### src/rtl/pipelined_cla_adder_if.sv
// Operand/result handshake bundle for pipelined_cla_adder.
// master = producer/consumer side, slave = the adder.
interface pipelined_cla_adder_if #(
  parameter int unsigned WIDTH = 16
);
  logic             in_valid;
  logic             in_ready;
  logic [WIDTH-1:0] A;
  logic [WIDTH-1:0] B;
  logic             cin;
  logic             sub;
  logic             out_valid;
  logic             out_ready;
  logic [WIDTH-1:0] S;
  logic             cout;
  logic             ovf;
  logic [2:0]       nzp;

  modport master (
    output in_valid, A, B, cin, sub, out_ready,
    input  in_ready, out_valid, S, cout, ovf, nzp
  );

  modport slave (
    input  in_valid, A, B, cin, sub, out_ready,
    output in_ready, out_valid, S, cout, ovf, nzp
  );
endinterface

### src/rtl/pipelined_cla_adder.sv
// Pipelined carry-lookahead adder/subtractor with valid/ready backpressure.
// Define CLA_NZP_EN to register LC-3 NZP condition codes with the result.
module pipelined_cla_adder #(
  parameter int unsigned WIDTH            = 16,
  parameter int unsigned GROUP            = 4,
  parameter int unsigned GROUPS_PER_STAGE = 2
) (
  input  logic                  Clk,
  input  logic                  Reset,
  pipelined_cla_adder_if.slave  bus
);

  localparam int unsigned NG = WIDTH / GROUP;
  localparam int unsigned L  = NG / GROUPS_PER_STAGE;
  localparam int unsigned IW = (WIDTH > 1) ? $clog2(WIDTH) : 1;

  // Slot 0 captures the accepted operands; slot s+1 holds the result of stage s.
  typedef struct packed {
    logic [WIDTH-1:0] a;
    logic [WIDTH-1:0] bx;
    logic [WIDTH-1:0] sum;
    logic             c;
    logic             ovf;
  } stage_t;

  stage_t     stg_q [L+1];
  stage_t     stg_d [L+1];
  logic [L:0] vld_q;
  logic [L:0] vld_d;
  logic       en;
  logic       in_ready;

  assign en       = ~vld_q[L] | bus.out_ready;
  assign in_ready = en & ~Reset;

  always_comb begin : comb_next
    stage_t          cur;
    logic            c;
    logic            gg;
    logic            pp;
    logic            gb;
    logic            pb;
    logic [IW-1:0]   bi;
    stg_d = stg_q;
    vld_d = vld_q;
    cur   = '0;
    c     = 1'b0;
    gg    = 1'b0;
    pp    = 1'b0;
    gb    = 1'b0;
    pb    = 1'b0;
    bi    = '0;
    if (en) begin
      for (int unsigned s = 0; s <= L; s++) begin
        if (s == 0) begin
          vld_d[0] = bus.in_valid & in_ready;
          cur      = '0;
          cur.a    = bus.A;
          cur.bx   = bus.sub ? ~bus.B : bus.B;
          cur.c    = bus.sub | bus.cin;
        end else begin
          vld_d[s] = vld_q[s-1];
          cur      = stg_q[s-1];
          c        = cur.c;
          // Bit carries are lookahead prefixes off the group carry-in; the
          // group carry-out is G | P&cin, so groups chain on G/P only.
          for (int unsigned gi = 0; gi < GROUPS_PER_STAGE; gi++) begin
            gg = 1'b0;
            pp = 1'b1;
            for (int unsigned j = 0; j < GROUP; j++) begin
              bi          = IW'(((s - 1) * GROUPS_PER_STAGE + gi) * GROUP + j);
              gb          = cur.a[bi] & cur.bx[bi];
              pb          = cur.a[bi] ^ cur.bx[bi];
              cur.sum[bi] = pb ^ (gg | (pp & c));
              gg          = gb | (pb & gg);
              pp          = pp & pb;
            end
            c = gg | (pp & c);
          end
          cur.c = c;
          if (s == L) begin
            cur.ovf = (cur.a[WIDTH-1] == cur.bx[WIDTH-1]) &
                      (cur.sum[WIDTH-1] != cur.a[WIDTH-1]);
          end
        end
        // Bubbles advance the valid bit only, so S holds the last result.
        if (vld_d[s]) begin
          stg_d[s] = cur;
        end
      end
    end
  end

  always_ff @(posedge Clk) begin
    if (Reset) begin
      vld_q <= '0;
      for (int unsigned s = 0; s <= L; s++) begin
        stg_q[s] <= '0;
      end
    end else begin
      vld_q <= vld_d;
      stg_q <= stg_d;
    end
  end

`ifdef CLA_NZP_EN
  logic [2:0] nzp_q;
  logic [2:0] nzp_d;

  always_comb begin
    nzp_d = nzp_q;
    if (en && vld_d[L]) begin
      nzp_d = {stg_d[L].sum[WIDTH-1],
               stg_d[L].sum == '0,
               ~stg_d[L].sum[WIDTH-1] & (|stg_d[L].sum)};
    end
  end

  always_ff @(posedge Clk) begin
    if (Reset) begin
      nzp_q <= '0;
    end else begin
      nzp_q <= nzp_d;
    end
  end

  assign bus.nzp = nzp_q;
`else
  assign bus.nzp = '0;
`endif

  assign bus.in_ready  = in_ready;
  assign bus.out_valid = vld_q[L];
  assign bus.S         = stg_q[L].sum;
  assign bus.cout      = stg_q[L].c;
  assign bus.ovf       = stg_q[L].ovf;

endmodule
### src/flat_wrapper.sv
// flat-port wrapper written by rule: the top's interface ports become plain ports
module pipelined_cla_adder_flat 
#(
  parameter int unsigned WIDTH            = 16,
  parameter int unsigned GROUP            = 4,
  parameter int unsigned GROUPS_PER_STAGE = 2
)
  (Clk, Reset, bus_in_valid, bus_A, bus_B, bus_cin, bus_sub, bus_out_ready, bus_in_ready, bus_out_valid, bus_S, bus_cout, bus_ovf, bus_nzp);
  pipelined_cla_adder_if #(.WIDTH(WIDTH)) bus_i ();
  input  logic Clk;
  input  logic Reset;
  input wire logic [$bits(bus_i.in_valid)-1:0] bus_in_valid;
  input wire logic [$bits(bus_i.A)-1:0] bus_A;
  input wire logic [$bits(bus_i.B)-1:0] bus_B;
  input wire logic [$bits(bus_i.cin)-1:0] bus_cin;
  input wire logic [$bits(bus_i.sub)-1:0] bus_sub;
  input wire logic [$bits(bus_i.out_ready)-1:0] bus_out_ready;
  output wire logic [$bits(bus_i.in_ready)-1:0] bus_in_ready;
  output wire logic [$bits(bus_i.out_valid)-1:0] bus_out_valid;
  output wire logic [$bits(bus_i.S)-1:0] bus_S;
  output wire logic [$bits(bus_i.cout)-1:0] bus_cout;
  output wire logic [$bits(bus_i.ovf)-1:0] bus_ovf;
  output wire logic [$bits(bus_i.nzp)-1:0] bus_nzp;
  assign bus_i.in_valid = bus_in_valid;
  assign bus_i.A = bus_A;
  assign bus_i.B = bus_B;
  assign bus_i.cin = bus_cin;
  assign bus_i.sub = bus_sub;
  assign bus_i.out_ready = bus_out_ready;
  assign bus_in_ready = bus_i.in_ready;
  assign bus_out_valid = bus_i.out_valid;
  assign bus_S = bus_i.S;
  assign bus_cout = bus_i.cout;
  assign bus_ovf = bus_i.ovf;
  assign bus_nzp = bus_i.nzp;
  pipelined_cla_adder #(.WIDTH(WIDTH), .GROUP(GROUP), .GROUPS_PER_STAGE(GROUPS_PER_STAGE)) u_core (.Clk(Clk), .Reset(Reset), .bus(bus_i));
endmodule
### config.mk
export PLATFORM = ihp-sg13g2
export DESIGN_NAME = pipelined_cla_adder_flat
export DESIGN_NICKNAME = d
export VERILOG_FILES = /design/src/rtl/pipelined_cla_adder_if.sv /design/src/rtl/pipelined_cla_adder.sv /design/src/flat_wrapper.sv
export SDC_FILE = /design/constraint.sdc
export NUM_CORES = 1
export LEC_CHECK = 0
export BUFFER_PORTS_ARGS = -buffer_cell sg13g2_buf_2
export CORE_MARGIN = 35
export CORE_UTILIZATION = 55
export DETAILED_ROUTE_END_ITERATION = 16
export GPL_ROUTABILITY_DRIVEN = 0
export PLACE_DENSITY = 0.78
export SETUP_SLACK_MARGIN = 0.2
export SYNTH_ARGS = -nofsm -noshare
export SYNTH_HDL_FRONTEND = slang
export SYNTH_SLANG_ARGS = --single-unit
### constraint.sdc
create_clock -name Clk -period 1.3 [get_ports Clk]
set_input_delay 0.13 -clock Clk [delete_from_list [all_inputs] [get_ports Clk]]
set_output_delay 0.13 -clock Clk [all_outputs]
set_load 0.05 [all_outputs]
==> results.sh, run 1 <==
export IMPL_status="finished with violations"
export IMPL_violations="max-fanout violations"
export IMPL_rr_worst_depth=6
export IMPL_grtUsagemetal2_pct=14.5
export IMPL_hold_viol_final=0
export IMPL_dieArea_um2=35400
export IMPL_numCtsBuffers=17
export IMPL_nFillCells=592
export IMPL_timing_rr_start="u_core.stg_q[92]"
export IMPL_grt_pass1_wl_um=24100
export IMPL_tap_cells=0
export IMPL_cp_max_fo=4
export IMPL_synth_area_leaders="dfrbpq_1 (50%), nand2_1 (11%), xnor2_1 (6.6%)"
export IMPL_die_y_um=188
export IMPL_grt_use_metal3_pct=9.10
export IMPL_row_count=30
export IMPL_wl_metal4_um=337
export IMPL_seq_area_um2=3890
export IMPL_grt_use_metal4_pct=0
export IMPL_core_um2=13400
export IMPL_regToRegSetupSlack_ps=140
export IMPL_endpoint="u_core.bus.S[15]"
export IMPL_clock_skew_ps=8.78
export IMPL_crit_path_max_incr_delay_ps=240
export IMPL_avgSynthCellArea_um2=15.7
export IMPL_start_util_pct=57.3
export IMPL_drv_fanout=1
export IMPL_required_ps=1510
export IMPL_syn_area_um2=7670
export IMPL_critical_path_class="reg2reg"
export IMPL_fmax_mhz=861
export IMPL_clk_pin_slew_ps=40
export IMPL_vias=3721
export IMPL_p_leak_nw=287
export IMPL_synth_top_cell_by_area="dfrbpq_1"
export IMPL_setup_viol=0
export IMPL_synth_seq_cells=79
export IMPL_setup_ws_ps=138
export IMPL_maxCapViolations=0
export IMPL_overflow=0
export IMPL_crit_buf_inv=0
export IMPL_place_ws_ps=92.7
export IMPL_synth_seq_area_share_pct=50.4
export IMPL_clockBufferDepth=2
export IMPL_wl_metal2_um=8280
export IMPL_hp_class="in2reg"
export IMPL_route_detailed_drc=0
export IMPL_crit_cells=6
export IMPL_post_route_period_util_pct=89.4
export IMPL_grt_pass1_vias=3804
export IMPL_ant_nets=0
export IMPL_multi_input_area_um2=3400
export IMPL_grt_max_degree=17
export IMPL_start_kind="flop"
export IMPL_critPathArrivalTime_ps=1370
export IMPL_drive_gt1_share_pct=17.4
export IMPL_yosysTopAreaCellShare_pct=50.4
export IMPL_metal3_length_um=6570
export IMPL_clk_latency_ps=340
export IMPL_clockRootBuffer="buf_4"
export IMPL_yosysWarnings=1
export IMPL_vias_per_cell=5.35
export IMPL_cp_end_kind="flop"
export IMPL_fin_area_um2=9850
export IMPL_dpl_hpwl_um=11700
export IMPL_antenna_found_initial=0
export IMPL_crit_top_cell="a221oi_1"
export IMPL_fin_crit_ps=1160
export IMPL_crit_start="u_core.stg_q[92]"
export IMPL_cp_slowest_cell="a221oi_1"
export IMPL_initialDrtViolationCount=187
export IMPL_cp_top_family="compound AO/OA/AOI/OAI gates"
export IMPL_grt_busiest_layer="Metal2"
export IMPL_fp_dieW_um=188
export IMPL_cts_tree="built"
export IMPL_worst_pin_slew_ps=228
export IMPL_rsz0062_at_grt="true"
export IMPL_routedWlPerCell_um=21.9
export IMPL_cts_sinks=79
export IMPL_crit_chain="o21ai_1 > a21o_2 > a221oi_1 > nor2_2 > mux2_1 > a221oi_1"
export IMPL_powerDensity_nw_per_um2=578
export IMPL_grt_total_usage_pct=5.77
export IMPL_maxSlewHeadroom_pct=90.9
export IMPL_dr_pass1_iters=4
export IMPL_ir_drop_mv=9.46
export IMPL_reg2reg_to="u_core.bus.S[15]"
export IMPL_drv_slew=0
export IMPL_num_antenna_cells=0
export IMPL_io_pins=61
export IMPL_wl_um=15200
export IMPL_syn2layout_area_growth_pct=28.3
export IMPL_netlist_instances=490
export IMPL_synth_cell_type_count=34
export IMPL_port_buffers=57
export IMPL_final_nets=723
export IMPL_tns_ps=0
export IMPL_htree_levels=4
export IMPL_placed_cell_area_um2=8690
## stage by stage
step | cells | hold WS (ps) | util, % | power [W]
after floorplan | 570 | 226 | - | 0.00384
after global placement | 624 | 281 | 64.9 | 0.00394
after detailed placement | 624 | 284 | 64.9 | 0.00396
after CTS | 687 | 0.196 | 72.4 | 0.00570
after global routing | 696 | 5.41 | 73.6 | 0.00588
final | 696 | 5.14 | 73.6 | 0.00569
## flip-flops by register name (all words and copies together) (netlist names)
name and flops:
u_core.bus.S 16, u_core.bus.cout 1, u_core.bus.ovf 1, u_core.stg_q 58, u_core.vld_q 3
## logic make-up (layout without fill, tap and decap cells)
kind of cell | after synthesis | after routing | synth area share, %
AOI/OAI and AO/OA | 101 | 101 | 12.5
xor gates and xnor gates | 42 | 42 | 7.94
buffers and inverters | 57 | 183 | 6.36
DFF | 79 | 79 | 50.4
muxes | 4 | 4 | 0.946
other | 2 | 82 | 0.189
and+or+nand+nor | 205 | 205 | 21.7
## how the worst min path moves through the flow
| stage | start | endpoint | slack [ps] | cells past startpoint |
|---|---|---|---|---|
| 3_5_place_dp | u_core.stg_q[132] | u_core.stg_q[132] | 280 | 2 |
| 4_1_cts | bus_B[10] | u_core.stg_q[128] | 0.2 | 3 |
| 2_1_floorplan | bus_A[0] | u_core.stg_q[134] | 230 | 2 |
| 3_3_place_gp | u_core.stg_q[132] | u_core.stg_q[132] | 280 | 2 |
| 5_1_grt | bus_B[7] | u_core.stg_q[125] | 5 | 3 |
| 6_report | bus_B[7] | u_core.stg_q[125] | 5 | 3 |
## routing by layer
layer / share of wire [%] / up-vias
Metal1: - / 2000
Metal2: 54 / 1641
Metal3: 43 / 76
Metal4: 2.2 / 4
Metal5: 0.13 / -
## cells in the final DEF, fill, tap and decap left out, types with 8 or more instances in the layout
master / n
o21ai_1: 44
tiehi: 79
buf_1: 66
buf_8: 17
nor3_1: 9
nand2_1: 115
dlygate4sd3_1: 26
dfrbpq_2: 12
nor2_1: 18
dfrbpq_1: 67
xnor2_1: 35
buf_2: 63
a21oi_1: 40
inv_1: 8
nand3_1: 23
## Yosys cell counts
cell type / instances
nor2_1: 23
or2_1: 1
nand3_1: 23
mux2_1: 4
buf_4: 3
buf_8: 4
buf_1: 43
or4_2: 1
and2_1: 4
and3_1: 3
inv_1: 7
or4_1: 2
tielo: 1
o21ai_1: 44
a221oi_1: 3
tiehi: 1
xor2_1: 7
nor4_1: 4
a22oi_1: 7
or2_2: 1
a21oi_1: 44
dfrbpq_1: 79
nand3b_1: 1
nor3_2: 1
or3_1: 1
a21o_1: 2
nand4_1: 2
nor2b_1: 3
a21oi_2: 1
nor2_2: 2
nand2_1: 119
xnor2_1: 35
nor3_1: 10
nand2b_1: 4
## layout make-up
class,count,share of cell area [%]
tie,82,6.04
clock inverter,1,0.0553
timing repair buffer,146,14.6
multi-input combinational,352,34.5
sequential,79,39.5
clock buffer,29,4.86
inverter,7,0.387
## power by group
group	switching (W)	internal [W]
sequential	0.0000690	0.00345
combinational	0.000276	0.000216
clock	0.000653	0.00103
total	0.000998	0.00470
## worst register-to-register path, stage delays in order (launching register included)
cell and delay (ps):
dfrbpq_2 200, o21ai_1 90, a21o_2 160, a221oi_1 240, nor2_2 90, mux2_1 140
a221oi_1 110
## repair_timing
item,4_1_cts,5_1_grt
hold buffers,25,1
setup endpoints to repair,12,30
endpoints found under the hold margin,25,1
setup buffers,8,8
gates resized for setup,14,18
pin swaps,11,21
Power figures use the tool's default switching activity.
==> run 2: changes to the inputs <==
- ABC_AREA: default -> 1
- PLACE_DENSITY: 0.78 -> 0.79
- REMOVE_ABC_BUFFERS: default -> 1
==> run 2 against run 1 <==
Net effect:
- the run ends with max-fanout violations, negative setup slack unresolved
- sequential cell count stayed put
- sequential power is 1% higher
- hold slack better by 28 ps
- worst setup slack worse by 210 ps
- combinational power is 40% higher
==> results.sh, run 2 <==
export IMPL_pwr_share_comb_pct=11.9
export IMPL_worst_pin_slew_ps=241
export IMPL_syn2layout_area_growth_pct=38.2
export IMPL_seqPwrFrac_pct=61.4
export IMPL_synth_seq_cells=79
export IMPL_start_util_pct=56.9
export IMPL_regMostFlops="u_core.stg_q"
export IMPL_core_um2=12400
export IMPL_fin_crit_ps=1370
export IMPL_die_y_um=183
export IMPL_antenna_found_initial=0
export IMPL_cts_sinks=79
export IMPL_setup_viol=4
export IMPL_syn_area_um2=7040
export IMPL_vias=3710
export IMPL_status="finished with violations"
export IMPL_yosysMostFrequentCell="dfrbpq_1"
export IMPL_wl_metal2_um=9170
export IMPL_setup_ws_ps=-67.2
export IMPL_clk_latency_ps=340
export IMPL_initialDrtViolationCount=178
export IMPL_dp_cells=584
export IMPL_violations="max-fanout violations, negative setup slack"
export IMPL_swShare_pct=18.5
export IMPL_cts_tree="built"
export IMPL_row_count=29
export IMPL_hold_viol_final=0
export IMPL_clock_skew_ps=3.56
export IMPL_synth_top_cell_by_area="dfrbpq_1"
export IMPL_synth_cell_type_count=20
export IMPL_clk_pin_slew_ps=30
export IMPL_largest_reg_flops=58
export IMPL_tap_cells=0
export IMPL_clockPowerShare_pct=26.7
export IMPL_wl_um=15900
export IMPL_yosysWarnings=1
export IMPL_htree_levels=4
export IMPL_place_ws_ps=-14.2
export IMPL_p_sw_w=0.00107
export IMPL_grt_max_degree=17
export IMPL_route_detailed_drc=0
export IMPL_drv_fanout=1
export IMPL_synth_top_flop_cell="dfrbpq_1"
export IMPL_crit_chain="inv_2 > nand2_2 > a21oi_2 > buf_2 > buf_8 > buf_8 > buf_8 > buf_1 > buf_1 > buf_1 > buf_1 > buf_2 > buf_8 > xnor2_1 > a21oi_1"
export IMPL_mostFrequentLayoutCells="tiehi (79), buf_2 (77), dfrbpq_1 (75), o21ai_1 (71), buf_1 (67)"
export IMPL_nFillCells=492
export IMPL_dpl_hpwl_um=10500
export IMPL_start_kind="flop"
export IMPL_maxCapViolations=0
export IMPL_drv_slew=0
export IMPL_p_leak_nw=240
export IMPL_avgSynthCellArea_um2=15.9
export IMPL_clockBufferDepth=2
export IMPL_post_route_period_util_pct=105
export IMPL_clockRootBuffer="buf_4"
export IMPL_yosysTopAreaCellShare_pct=55.0
export IMPL_drive_gt1_share_pct=20.0
export IMPL_ys_top_cells_by_count="dfrbpq_1 (79), o21ai_1 (71), a21oi_1 (59)"
export IMPL_powerDensity_nw_per_um2=597
export IMPL_p_int_w=0.00473
export IMPL_required_ps=1510
export IMPL_netlist_instances=442
export IMPL_hp_class="in2reg"
export IMPL_cp_end_kind="flop"
export IMPL_grt_pass1_wl_um=23300
export IMPL_grt_pass1_vias=3621
export IMPL_cp_slowest_cell="dfrbpq_2"
export IMPL_mostFrequentLayoutCell="tiehi"
export IMPL_rsz0062_at_grt="true"
export IMPL_fin_area_um2=9730
export IMPL_wl_metal4_um=963
export IMPL_fin_cells=685
export IMPL_fmax_mhz=731
export IMPL_vias_per_cell=5.42
export IMPL_crit_path_max_incr_delay_ps=190
export IMPL_final_nets=724
export IMPL_fp_dieW_um=183
export IMPL_synth_area_leaders="dfrbpq_1 (55%), o21ai_1 (9.2%), a21oi_1 (7.6%)"
export IMPL_overflow=0
export IMPL_synth_seq_area_share_pct=55.0
export IMPL_num_antenna_cells=0
export IMPL_numCtsBuffers=17
export IMPL_metal3_length_um=5720
export IMPL_ant_nets=0
export IMPL_cp_max_fo=2
export IMPL_dieArea_um2=33500
export IMPL_grt_total_usage_pct=6.08
export IMPL_critPathArrivalTime_ps=1580
export IMPL_ir_drop_mv=8.90
export IMPL_dr_pass1_iters=4
export IMPL_routedWlPerCell_um=23.1
export IMPL_io_pins=61
export IMPL_placed_cell_area_um2=8220
export IMPL_maxSlewHeadroom_pct=90.4
export IMPL_critical_path_class="reg2reg"
export IMPL_port_buffers=57
==> run 2: layer usage <==
metal	part of all wire [%]	GRT usage (%)	vias up
Metal5	0	0	-
Metal4	6.1	0.195	0
Metal3	36	8.32	141
Metal2	58	16.7	1653
Metal1	-	-	1916
==> run 2: final cells by class <==
| cell class | count | area (µm²) | area share (%) |
|---|---|---|---|
| Timing Repair Buffer | 187 | 1950 | 20.0 |
| Multi-Input combinational cell | 268 | 2610 | 26.8 |
| Tie cell | 82 | 595 | 6.12 |
| Clock buffer | 17 | 392 | 4.03 |
| Clock inverter | 1 | 5.44 | 0.0560 |
| Inverter | 51 | 298 | 3.06 |
| Sequential cell | 79 | 3880 | 39.9 |
==> run 2: final timing paths <==
kind / from / endpoint / slack, ps / depth (start not counted)
max reg2reg: u_core.stg_q[134] / u_core.stg_q[53] / -70 / 15
min: bus_out_ready / u_core.vld_q[0] / 30 / 4
min reg2reg: u_core.stg_q[53] / u_core.bus.S[1] / 290 / 2
max: u_core.stg_q[134] / u_core.stg_q[53] / -70 / 15
==> run 2: critical path: cells and delay by family, from the launching register on <==
family | cells | cell delay, ps
compound gates | 2 | 160
flops | 1 | 190
xor+xnor | 1 | 90
simple gates | 1 | 60
buf+inv | 11 | 730
==> run 2: cells by family (layout without fill, tap and decap cells) <==
logic type | count (synthesis) | in the layout | synth area share [%]
AO/OA/AOI/OAI | 132 | 132 | 17.2
AND/OR/NAND/NOR | 102 | 102 | 12.2
buffers and inverters | 93 | 256 | 8.46
flip-flops | 79 | 79 | 55.0
XOR/XNOR | 34 | 34 | 7.01
other | 2 | 82 | 0.206
==> run 2: stage by stage <==
step                      total power (W)  TNS (ps)  hold WS [ps]  util, %
after floorplan                   0.00391    -36580           183        -
after global placement            0.00408         0           279     66.5
after detailed placement          0.00410     -16.5           281     66.5
after CTS                         0.00575         0          1.38     76.5
after global routing              0.00601     -1070          15.7     78.6
final                             0.00580      -137          33.6     78.6
==> run 2: what timing repair did <==
action	4_1_cts	5_1_grt
hold buffers	31	1
pin swaps	7	10
hold endpoints to repair	35	1
cloned	0	0
setup endpoints to repair	45	35
setup buffers	41	10
resized for setup	11	40
==> run 2: power by group through the flow <==
stage          Clock [W]  Sequential (W)  Combinational (W)
6_report         0.00155         0.00356           0.000691
5_1_grt          0.00168         0.00357           0.000757
4_1_cts          0.00157         0.00356           0.000611
3_5_place_dp           0         0.00359           0.000514
3_3_place_gp           0         0.00358           0.000498
2_1_floorplan          0         0.00362           0.000296
